$ cat src/rtl/mips_pkg.sv
// Shared types for the IF/MEM memory port arbiter: FSM states, grant
// encoding and the grant priority function.
package mips_pkg;

    typedef enum logic [1:0] {
        IDLE     = 2'd0,
        BUSY_IF  = 2'd1,
        BUSY_MEM = 2'd2,
        RESP     = 2'd3
    } arb_state_t;

    typedef enum logic [1:0] {
        GNT_NONE = 2'd0,
        GNT_IF   = 2'd1,
        GNT_MEM  = 2'd2
    } grant_t;

    // MEM has fixed priority unless the starvation guard forces IF through.
    function automatic grant_t pick_grant(input logic if_req,
                                          input logic mem_req,
                                          input logic force_if);
        grant_t g;
        g = GNT_NONE;
        if (force_if && if_req && mem_req) begin
            g = GNT_IF;
        end else if (mem_req) begin
            g = GNT_MEM;
        end else if (if_req) begin
            g = GNT_IF;
        end
        return g;
    endfunction

endpackage

$ cat src/rtl/mem_arb_starve_ctr.sv
// Starvation counter for the memory port arbiter. Counts consecutive MEM
// grants made while IF was waiting and raises force_if once the count
// reaches LIMIT. Only used when MEM_ARB_STARVE_GUARD_EN is defined.
module mem_arb_starve_ctr #(
    parameter int LIMIT = 4
) (
    input  logic clk,
    input  logic rst,
    input  logic mem_grant,
    input  logic if_grant,
    input  logic if_req,
    output logic force_if
);

    localparam int CNT_W = (LIMIT < 1) ? 1 : $clog2(LIMIT + 1);
    localparam logic [CNT_W-1:0] LIMIT_V = CNT_W'(LIMIT);

    logic [CNT_W-1:0] count_reg;
    logic [CNT_W-1:0] count_next;

    // Saturating count of MEM grants that overtook a pending fetch.
    always_comb begin
        count_next = count_reg;
        if (if_grant) begin
            count_next = '0;
        end else if (mem_grant) begin
            if (if_req) begin
                count_next = (count_reg == LIMIT_V) ? count_reg : count_reg + 1'b1;
            end else begin
                count_next = '0;
            end
        end
    end

    // Counter register.
    always_ff @(posedge clk or posedge rst) begin
        if (rst) begin
            count_reg <= '0;
        end else begin
            count_reg <= count_next;
        end
    end

    assign force_if = (count_reg == LIMIT_V);

endmodule

$ cat src/rtl/mem_port_arbiter.sv
// Arbiter sharing one single-port memory between the IF (fetch) and MEM
// (load/store) pipeline stages. One transaction at a time: grant in IDLE,
// hold the memory request through wait states, ack the winner for one cycle.
// Optional starvation guard: define MEM_ARB_STARVE_GUARD_EN.
module mem_port_arbiter
    import mips_pkg::*;
#(
    parameter int ADDR_W       = 32,
    parameter int DATA_W       = 32,
    parameter int STARVE_LIMIT = 4
) (
    input  logic              clk,
    input  logic              rst,
    input  logic              if_req,
    input  logic [ADDR_W-1:0] if_addr,
    output logic [DATA_W-1:0] if_rdata,
    output logic              if_ack,
    input  logic              mem_req,
    input  logic              mem_we,
    input  logic [ADDR_W-1:0] mem_addr,
    input  logic [DATA_W-1:0] mem_wdata,
    output logic [DATA_W-1:0] mem_rdata,
    output logic              mem_ack,
    output logic              ram_req,
    output logic              ram_we,
    output logic [ADDR_W-1:0] ram_addr,
    output logic [DATA_W-1:0] ram_wdata,
    input  logic [DATA_W-1:0] ram_rdata,
    input  logic              ram_ready,
    output logic              stall_if,
    output logic              stall_mem
);

    arb_state_t        state_reg, state_next;
    grant_t            grant;
    logic              force_if;

    logic              ram_req_reg, ram_req_next;
    logic              ram_we_reg, ram_we_next;
    logic [ADDR_W-1:0] ram_addr_reg, ram_addr_next;
    logic [DATA_W-1:0] ram_wdata_reg, ram_wdata_next;
    logic [DATA_W-1:0] if_rdata_reg, if_rdata_next;
    logic [DATA_W-1:0] mem_rdata_reg, mem_rdata_next;
    logic              if_ack_reg, if_ack_next;
    logic              mem_ack_reg, mem_ack_next;

`ifdef MEM_ARB_STARVE_GUARD_EN
    mem_arb_starve_ctr #(
        .LIMIT(STARVE_LIMIT)
    ) u_starve_ctr (
        .clk      (clk),
        .rst      (rst),
        .mem_grant(grant == GNT_MEM),
        .if_grant (grant == GNT_IF),
        .if_req   (if_req),
        .force_if (force_if)
    );
`else
    // No guard: strict MEM priority. A limit can never be negative, so this
    // is constant 0; it keeps the unused limit tied into the design.
    assign force_if = (STARVE_LIMIT < 0);
`endif

    // Next-state and datapath: grant in IDLE, wait for ram_ready, ack in RESP.
    always_comb begin
        state_next     = state_reg;
        grant          = GNT_NONE;
        ram_req_next   = ram_req_reg;
        ram_we_next    = ram_we_reg;
        ram_addr_next  = ram_addr_reg;
        ram_wdata_next = ram_wdata_reg;
        if_rdata_next  = if_rdata_reg;
        mem_rdata_next = mem_rdata_reg;
        if_ack_next    = 1'b0;
        mem_ack_next   = 1'b0;

        case (state_reg)
            IDLE: begin
                grant = pick_grant(if_req, mem_req, force_if);
                if (grant == GNT_MEM) begin
                    state_next     = BUSY_MEM;
                    ram_req_next   = 1'b1;
                    ram_we_next    = mem_we;
                    ram_addr_next  = mem_addr;
                    ram_wdata_next = mem_wdata;
                end else if (grant == GNT_IF) begin
                    state_next    = BUSY_IF;
                    ram_req_next  = 1'b1;
                    ram_we_next   = 1'b0;
                    ram_addr_next = if_addr;
                end
            end
            BUSY_IF: begin
                if (ram_ready) begin
                    state_next    = RESP;
                    ram_req_next  = 1'b0;
                    ram_we_next   = 1'b0;
                    if_rdata_next = ram_rdata;
                    if_ack_next   = 1'b1;
                end
            end
            BUSY_MEM: begin
                if (ram_ready) begin
                    state_next     = RESP;
                    ram_req_next   = 1'b0;
                    ram_we_next    = 1'b0;
                    mem_rdata_next = ram_rdata;
                    mem_ack_next   = 1'b1;
                end
            end
            RESP: begin
                state_next = IDLE;
            end
            default: begin
                state_next   = IDLE;
                ram_req_next = 1'b0;
                ram_we_next  = 1'b0;
            end
        endcase
    end

    // State and registered outputs; reset aborts any transaction in flight.
    always_ff @(posedge clk or posedge rst) begin
        if (rst) begin
            state_reg     <= IDLE;
            ram_req_reg   <= 1'b0;
            ram_we_reg    <= 1'b0;
            ram_addr_reg  <= '0;
            ram_wdata_reg <= '0;
            if_rdata_reg  <= '0;
            mem_rdata_reg <= '0;
            if_ack_reg    <= 1'b0;
            mem_ack_reg   <= 1'b0;
        end else begin
            state_reg     <= state_next;
            ram_req_reg   <= ram_req_next;
            ram_we_reg    <= ram_we_next;
            ram_addr_reg  <= ram_addr_next;
            ram_wdata_reg <= ram_wdata_next;
            if_rdata_reg  <= if_rdata_next;
            mem_rdata_reg <= mem_rdata_next;
            if_ack_reg    <= if_ack_next;
            mem_ack_reg   <= mem_ack_next;
        end
    end

    assign ram_req   = ram_req_reg;
    assign ram_we    = ram_we_reg;
    assign ram_addr  = ram_addr_reg;
    assign ram_wdata = ram_wdata_reg;
    assign if_rdata  = if_rdata_reg;
    assign mem_rdata = mem_rdata_reg;
    assign if_ack    = if_ack_reg;
    assign mem_ack   = mem_ack_reg;

    assign stall_if  = if_req & ~if_ack_reg;
    assign stall_mem = mem_req & ~mem_ack_reg;

endmodule
$ cat config.mk
export PLATFORM = asap7
export DESIGN_NAME = mem_port_arbiter
export DESIGN_NICKNAME = d
export VERILOG_FILES = /design/src/rtl/mips_pkg.sv /design/src/rtl/mem_arb_starve_ctr.sv /design/src/rtl/mem_port_arbiter.sv
export SDC_FILE = /design/constraint.sdc
export NUM_CORES = 1
export LEC_CHECK = 0
export BUFFER_PORTS_ARGS = -buffer_cell BUFx2_ASAP7_75t_R
export CAP_MARGIN = 0
export CORE_MARGIN = 1.2
export CORE_UTILIZATION = 31
export CORNER = TC
export CTS_BUF_LIST = BUFx8_ASAP7_75t_R BUFx16f_ASAP7_75t_R
export CTS_CLUSTER_DIAMETER = 5
export DETAILED_ROUTE_END_ITERATION = 12
export GPL_TIMING_DRIVEN = 1
export PLACE_DENSITY = 0.58
export SYNTH_ARGS = -nofsm -noshare
export SYNTH_HDL_FRONTEND = slang
export SYNTH_HIERARCHICAL = 1
export SYNTH_MINIMUM_KEEP_SIZE = 0
export SYNTH_SLANG_ARGS = --single-unit
$ cat constraint.sdc
# times in ps, capacitances in fF
create_clock -name clk -period 670 [get_ports clk]
set_input_delay 33.5 -clock clk [delete_from_list [all_inputs] [get_ports clk]]
set_output_delay 33.5 -clock clk [all_outputs]
set_load 1 [all_outputs]
==> results.cfg, run 1 <==
[worst_setup_path]
worstPathArrival_ps = 494
cp-startpoint = state_reg[1]
worst_setup_path_start_kind = flip-flop
crit_fanout = 34
regToRegStartpoint = state_reg[1]
cp.required_ps = 738
endpoint_kind = flip-flop
criticalPathCategory = reg2reg

[flow_run]
maxCapViolCount = 0

[final_layout]
fillers = 1542
drive_gt1_share_pct = 50.73
syn2layout_area_growth_pct = 44.98
final_nets = 1284
antennaDiodeCount = 0
stdcell_area_um2 = 133.8

[sta]
setup_viol = 0
min_period_ps = 426.9
finalHoldViolations = 0
max_freq_ghz = 2.342
drv_slew = 0
tns_ps = 0
worst_slew_pin_slew_ps = 278.2
period_share_pct = 63.72
finalClockSkew_ps = 5.342
slew_headroom_pct = 13.06
rsz0062_at_grt = false

[die]
die_height_um = 19.65
core_um2 = 292.1
initial_core_util_pct = 31.59
dieArea_um2 = 386.2
rows = 63
die_w_um = 19.65
io-pin-count = 268

[synth]
synthFlopType = DFFASRHQNx1
synth_area_leaders = DFFASRHQNx1, OA21x2, INVx1
yosysTopAreaCell = DFFASRHQNx1
synth_area_per_cell_um2 = 0.1417
ys_ff_latch = 134
async_flop_share_pct = 100.0
syn-instance-count = 651
yosysMostFrequentCell = INVx1
yosysTopAreaCellShare_pct = 55.05
syn_area_um2 = 92.28
yosysUniqueCellTypes = 22
yosys_warnings = 32
synth_top_cells_by_count = INVx1, DFFASRHQNx1, OA21x2
yosysSeqAreaShare_pct = 55.05

[global_routing]
grt_pass1_vias = 7183
grt_overflow = 0
grt_pass1_wl_mm = 3.884
grtUsageTotal_pct = 7.966
grt_max_degree = 89

[cts]
cts_htree_levels = 4
cts_tree = done
clock_latency_ps = 77
clockBufferDepth = 2
cts_buffers = 17
root_buffer = BUFx8
cts_setup_buffers = 0
path_clk_slew_ps = 13
clock-sinks = 134

[hold_path]
hold_path.startpoint = ram_rdata[21]
hold_path.class = in2reg

[route]
first_pass_iters = 4
ant_nets = 0
vias = 7778
drt_first_iter_violations = 186
viasPerCell = 6.034
m4WireLength_um = 290
routed_wl_mm = 2.538
wl_m2_um = 994
routedWlPerCell_um = 1.969
wl_m3_mm = 1.088
drc_errors = 0

[place]
gp_congestion = 0.5471
post-dp-hpwl_mm = 1.801
placed_area_um2 = 118.4
io_buffers = 267

[power]
p_leak_nw = 98.14
pwr_density_cell_mw_per_mm2 = 9910
ir_drop_mv = 2.772

[outcome]
status = complete, no violations
==> placed cells by master (no fill, tap or decap), types with 2 or more instances in the layout <==
| cell type | n |
|---|---|
| INVx1 | 166 |
| NAND2x1 | 33 |
| INVx4 | 4 |
| OR2x2 | 33 |
| INVx2 | 3 |
| BUFx16f | 16 |
| BUFx8 | 3 |
| INVx5 | 3 |
| AOI21x1 | 32 |
| DFFASRHQNx1 | 134 |
| OA211x2 | 33 |
| BUFx2 | 381 |
| OR3x1 | 64 |
| OAI21x1 | 2 |
| BUFx3 | 6 |
| INVx3 | 3 |
| AO21x1 | 4 |
| INVx6 | 2 |
| NOR2x1 | 2 |
| TIEHIx1 | 134 |
| AND2x2 | 2 |
| OA21x2 | 97 |
==> what timing repair did <==
| item | CTS | global route |
|---|---|---|
| hold endpoints to repair | 85 | 1 |
| hold buffers | 113 | 1 |
| resized for setup | 0 | 0 |
==> stage by stage <==
stage	hold WS (ps)	cells	total power, mW	util (%)	setup WS (ps)
2_1_floorplan	40.12	784	0.8288	-	275.0
3_3_place_gp	57.15	1143	1.003	40.54	263.2
3_5_place_dp	57.60	1143	1.006	40.54	262.1
4_1_cts	0.2160	1288	1.338	45.78	257.0
5_1_grt	0.002463	1289	1.380	45.80	229.6
6_report	3.051	1289	1.326	45.80	243.1
==> power by group <==
group          total (mW)  internal (mW)  switching, mW
sequential          0.480          0.421         0.0587
combinational       0.538          0.284          0.253
clock               0.308          0.188          0.120
==> layout make-up <==
class	count	area (µm²)	share of cell area, %
clock buffer	19	5.657	4.228
clock inverter	13	1.400	1.046
inverter	169	7.465	5.580
multi-input combinational	307	30.63	22.90
sequential	134	50.80	37.97
tap	126	3.674	2.746
tie	134	5.861	4.381
timing repair buffer	387	28.30	21.15
==> layer usage <==
metal,vias up,GRT usage (%),share of wire [%]
M2,4214,18.38,39
M3,521,14.19,43
M7,-,0,0
M6,0,0,0
M4,153,3.529,11
M1,2888,-,-
M5,2,3.427,6.5
==> worst max-delay path: stages, from the launching register on <==
cell and delay (ps):
DFFASRHQNx1 124, NAND2x1 37, BUFx3 44, NOR2x1 125, OA21x2 57
==> final timing paths <==
check / endpoint / slack [ps] / depth (start not counted)
setup reg to reg: if_rdata[2] / 243 / 4
max in group asynchronous: ram_wdata[23] / 445 / 5
min in group asynchronous: ram_wdata[1] / 12 / 4
hold reg to reg: ram_addr[29] / 57 / 1
setup / recovery: if_rdata[2] / 243 / 4
hold / removal: if_rdata[21] / 3 / 3
==> cells by family after synthesis <==
group	count (synthesis)	share of synthesized area, %
AOI/OAI and AO/OA	170	19.86
buffers and inverters	209	11.71
DFF	134	55.05
other	1	0.04740
and+or+nand+nor	137	13.34
Note: power is estimated with default switching activity, not from simulation.
==> run 2, diff against run 1 <==
PLACE_DENSITY = 0.6   (was 0.58)
clock period = 380 ps   (was 670 ps; I/O delays follow)
==> results.cfg, run 2 (synthesis gave the netlist of run 1 again) <==
[outcome]
status = complete, no violations

[final_layout]
final_nets = 1408
syn2layout_area_growth_pct = 54.32
fillers = 1522
antennaDiodeCount = 0
drive_gt1_share_pct = 55.33
final_common_cell = BUFx2
layout_common_cells = BUFx2, INVx1, DFFASRHQNx1, TIEHIx1, OA21x2
fin_cells = 1411

[place]
io_buffers = 267
gp_congestion = 0.5540
placed_cells = 1150
post-dp-hpwl_mm = 1.786

[route]
routed_wl_mm = 2.662
viasPerCell = 5.906
first_pass_iters = 5
ant_nets = 0
routedWlPerCell_um = 1.887
vias = 8334
drc_errors = 0
drt_first_iter_violations = 206

[die]
rows = 63
io-pin-count = 268
die_w_um = 19.65
initial_core_util_pct = 31.59
dieArea_um2 = 386.2
core_um2 = 292.1
die_height_um = 19.65

[power]
p_seq_share_pct = 34.9
p_clk_share_pct = 21.3
p_int_mw = 1.621
comb_power_share_pct = 43.8
ir_drop_mv = 5.242
pwr_density_cell_mw_per_mm2 = 16860
p_leak_nw = 106.8
switching_share_pct = 32.49
switchingPower_mw = 0.7802

[global_routing]
grt_max_degree = 65
grt_pass1_wl_mm = 4.124
grtUsageTotal_pct = 8.341
grt_pass1_vias = 7992
grt_overflow = 0

[flow_run]
maxCapViolCount = 0

[cts]
clockBufferDepth = 2
path_clk_slew_ps = 12
cts_htree_levels = 4
clock-sinks = 134
root_buffer = BUFx8
cts_buffers = 17
cts_setup_buffers = 0
clock_latency_ps = 75
cts_tree = done

[worst_setup_path]
regToRegStartpoint = state_reg[0]
worst_setup_path_start_kind = flip-flop
reg2reg_depth = 5
cp.required_ps = 437
crit_fanout = 33
criticalPathCategory = reg2reg
rr_endpoint = ram_addr[23]
rrSetupSlack_ps = 35
endpoint_kind = flip-flop
worstPathArrival_ps = 402

[sta]
slew_headroom_pct = 43.19
drv_slew = 0
rsz0062_at_grt = false
period_share_pct = 90.83
tns_ps = 0
setup_viol = 0
min_period_ps = 345.2
finalHoldViolations = 0
max_freq_ghz = 2.897
worst_slew_pin_slew_ps = 181.8
finalClockSkew_ps = 4.164

[hold_path]
holdPathEnd = ram_req
hold_path_depth = 4
hold_path.class = in2reg
hold_path.startpoint = ram_ready
-- run 2: changes by cell type in the layout (fill, tap and decap cells not counted), moves of 2 or more --
cell	delta
INVx4	-2
BUFx2	+117
INVx3	+3
BUFx3	+5
BUFx8	-2
-- run 2: per-stage QoR --
step	cell area (µm²)	worst slack, ps	util [%]	power, mW	hold slack, ps
finish	142.4	34.83	48.75	2.401	1.047
global route	142.4	22.17	48.75	2.498	0.1595
CTS	142.2	38.86	48.68	2.413	0.08613
detailed placement	119.2	74.84	40.81	1.780	43.04
global placement	119.2	76.23	40.81	1.777	42.93
floorplan	98.11	139.3	-	1.459	25.62
-- run 2: how the worst max path moves through the flow --
stage | slack [ps] | cells after the start | from | end
final | 35 | 5 | state_reg[0] | ram_addr[23]
after global routing | 22 | 5 | state_reg[0] | ram_addr[25]
after CTS | 39 | 5 | state_reg[0] | ram_addr[2]
after detailed placement | 75 | 3 | state_reg[0] | ram_addr[28]
after global placement | 76 | 3 | state_reg[0] | ram_addr[18]
after floorplan | 139 | 4 | state_reg[0] | ram_addr[10]
-- run 2: cell type report --
class / instances / area (µm²) / area share (%)
Tie cell: 134 / 5.861 / 4.116
Tap cell: 126 / 3.674 / 2.580
Clock inverter: 13 / 1.050 / 0.7372
Multi-Input combinational cell: 307 / 30.63 / 21.51
Inverter: 169 / 7.465 / 5.242
Sequential cell: 134 / 50.80 / 35.67
Clock buffer: 17 / 5.307 / 3.727
Timing Repair Buffer: 511 / 37.62 / 26.42
-- run 2: critical path, cell delays in order (launching register included) --
cell	delay, ps
DFFASRHQNx1	100
OA211x2	100
OA211x2	62
BUFx2	22
AOI21x1	11
BUFx2	22
-- run 2: what timing repair did --
item	CTS	global route
gates resized for setup	0	0
hold endpoints to repair	193	3
hold buffers	228	3
-- run 2: per-layer routing --
metal  vias up  global-route usage (%)  wire length [µm]
M4         140                   3.842               334
M5           0                   2.607               126
M6           0                       0                 0
M1        3134                       -                 -
M3         588                   16.38              1231
M7           -                       0                 0
M2        4472                   18.14               970
-- run 2: power groups by stage --
stage | Clock [mW] | Sequential (mW) | Combinational (mW)
floorplan | 0 | 0.830 | 0.629
global placement | 0 | 0.843 | 0.934
detailed placement | 0 | 0.845 | 0.935
CTS | 0.519 | 0.838 | 1.06
global route | 0.534 | 0.849 | 1.12
finish | 0.512 | 0.837 | 1.05
==> run 3, diff against run 2 <==
CORE_ASPECT_RATIO = 1.2   (was unset)
CORE_UTILIZATION = 45   (was 31)
PLACE_DENSITY = 0.8   (was 0.6)
==> results.cfg, run 3 (synthesis gave the netlist of run 1 again) <==
[place]
placed_area_um2 = 118.7
gp_congestion = 0.5469
post-dp-hpwl_mm = 1.707
io_buffers = 267

[worst_setup_path]
slowest_delay_ps = 105
regToRegStartpoint = state_reg[0]
reg2reg_depth = 5
path_cells = OA211x2, OA211x2, BUFx2, AOI21x1, BUFx2
worstPathArrival_ps = 416
cp.required_ps = 436
cp-startpoint = state_reg[0]
criticalPathCategory = reg2reg
crit_fanout = 33
endpoint_kind = flip-flop
rr_endpoint = ram_addr[25]
rrSetupSlack_ps = 21
worst_setup_path_start_kind = flip-flop
cp_slowest_cell = DFFASRHQNx1

[cts]
clockBufferDepth = 2
root_buffer = BUFx8
path_clk_slew_ps = 12
clock_latency_ps = 77
cts_htree_levels = 4
clock-sinks = 134
cts_buffers = 17
cts_tree = done

[die]
io-pin-count = 268
core_um2 = 200.3
rows = 57
die_w_um = 15.47
initial_core_util_pct = 46.07
dieArea_um2 = 279.8
die_height_um = 18.09

[final_layout]
syn2layout_area_growth_pct = 54.02
drive_gt1_share_pct = 55.23
final_common_cell = BUFx2
stdcell_area_um2 = 142.1
final_nets = 1403
fillers = 914
post-route-util_pct = 70.96
layout_common_cells = BUFx2, INVx1, DFFASRHQNx1, TIEHIx1, OA21x2
antennaDiodeCount = 0

[sta]
min_period_ps = 359.2
slew_headroom_pct = 42.00
drv_slew = 0
max_freq_ghz = 2.784
finalClockSkew_ps = 5.086
setup_viol = 0
finalHoldViolations = 0
rsz0062_at_grt = false
tns_ps = 0
period_share_pct = 94.54
worst_slew_pin_slew_ps = 185.6

[global_routing]
grt_overflow = 0
grt_pass1_wl_mm = 4.134
grt_pass1_vias = 8180
grt_max_degree = 70
grtUsageTotal_pct = 11.61

[route]
drc_errors = 0
first_pass_iters = 4
routedWlPerCell_um = 1.907
ant_nets = 0
viasPerCell = 6.048
routed_wl_mm = 2.662
vias = 8443
drt_first_iter_violations = 204

[outcome]
status = complete, no violations

[power]
pwr_density_cell_mw_per_mm2 = 17070
p_leak_nw = 107.1
ir_drop_mv = 4.964

[hold_path]
hold_path.startpoint = ram_ready
holdPathEnd = ram_req
hold_path.class = in2reg
hold_path_depth = 4

[flow_run]
maxCapViolCount = 0
==> run 3: how the worst max path moves through the flow <==
stage / end / slack, ps / depth (start not counted)
after floorplan: ram_addr[10] / 139 / 4
after global routing: ram_addr[13] / 12 / 5
final: ram_addr[25] / 21 / 5
after CTS: ram_addr[9] / 30 / 5
after global placement: ram_addr[10] / 70 / 3
after detailed placement: ram_addr[14] / 68 / 3
==> run 3: final cells by class <==
| cell class | count | area, µm² | area share (%) |
|---|---|---|---|
| inverter | 169 | 7.465 | 5.252 |
| multi-input combinational | 307 | 30.63 | 21.55 |
| timing repair buffer | 506 | 37.27 | 26.22 |
| tie | 134 | 5.861 | 4.124 |
| clock inverter | 12 | 0.9477 | 0.6668 |
| clock buffer | 20 | 5.832 | 4.103 |
| sequential | 134 | 50.80 | 35.74 |
| tap | 114 | 3.324 | 2.339 |
==> run 3: report_power, final <==
part           total [mW]  switching (mW)  internal [mW]  leakage (nW)
registers           0.840          0.0974          0.743          25.1
logic                1.05           0.488          0.566          71.8
clock network       0.532           0.197          0.335          10.2
total                2.43           0.782           1.64           107
==> run 3: layer usage <==
metal | wire length, µm | global-route usage (%) | up-vias
M1 | - | - | 3126
M2 | 841 | 24.05 | 4438
M6 | 0 | 0 | 2
M5 | 168 | 4.712 | 2
M7 | 3 | 0 | -
M4 | 317 | 3.956 | 160
M3 | 1331 | 24.25 | 715
==> run 3: through the flow <==
stage,worst slack [ps],hold slack (ps),cells,power (mW)
floorplan,139.3,25.62,784,1.459
global placement,70.11,42.62,1135,1.761
global route,11.51,1.340,1396,2.512
finish,20.76,0.8615,1396,2.426
CTS,30.37,0.2874,1396,2.421
detailed placement,67.91,43.18,1135,1.771
==> run 3: critical path, delay by kind of cell, from the launching register on <==
kind | cells | cell delay (ps)
compound gates | 3 | 179
buf+inv | 2 | 45
flops | 1 | 105
==> run 3: repair_timing <==
item | CTS | global route
endpoints found under the hold margin | 196 | 0
resized for setup | 0 | 0
setup buffers | 0 | 0
hold buffers | 229 | 0
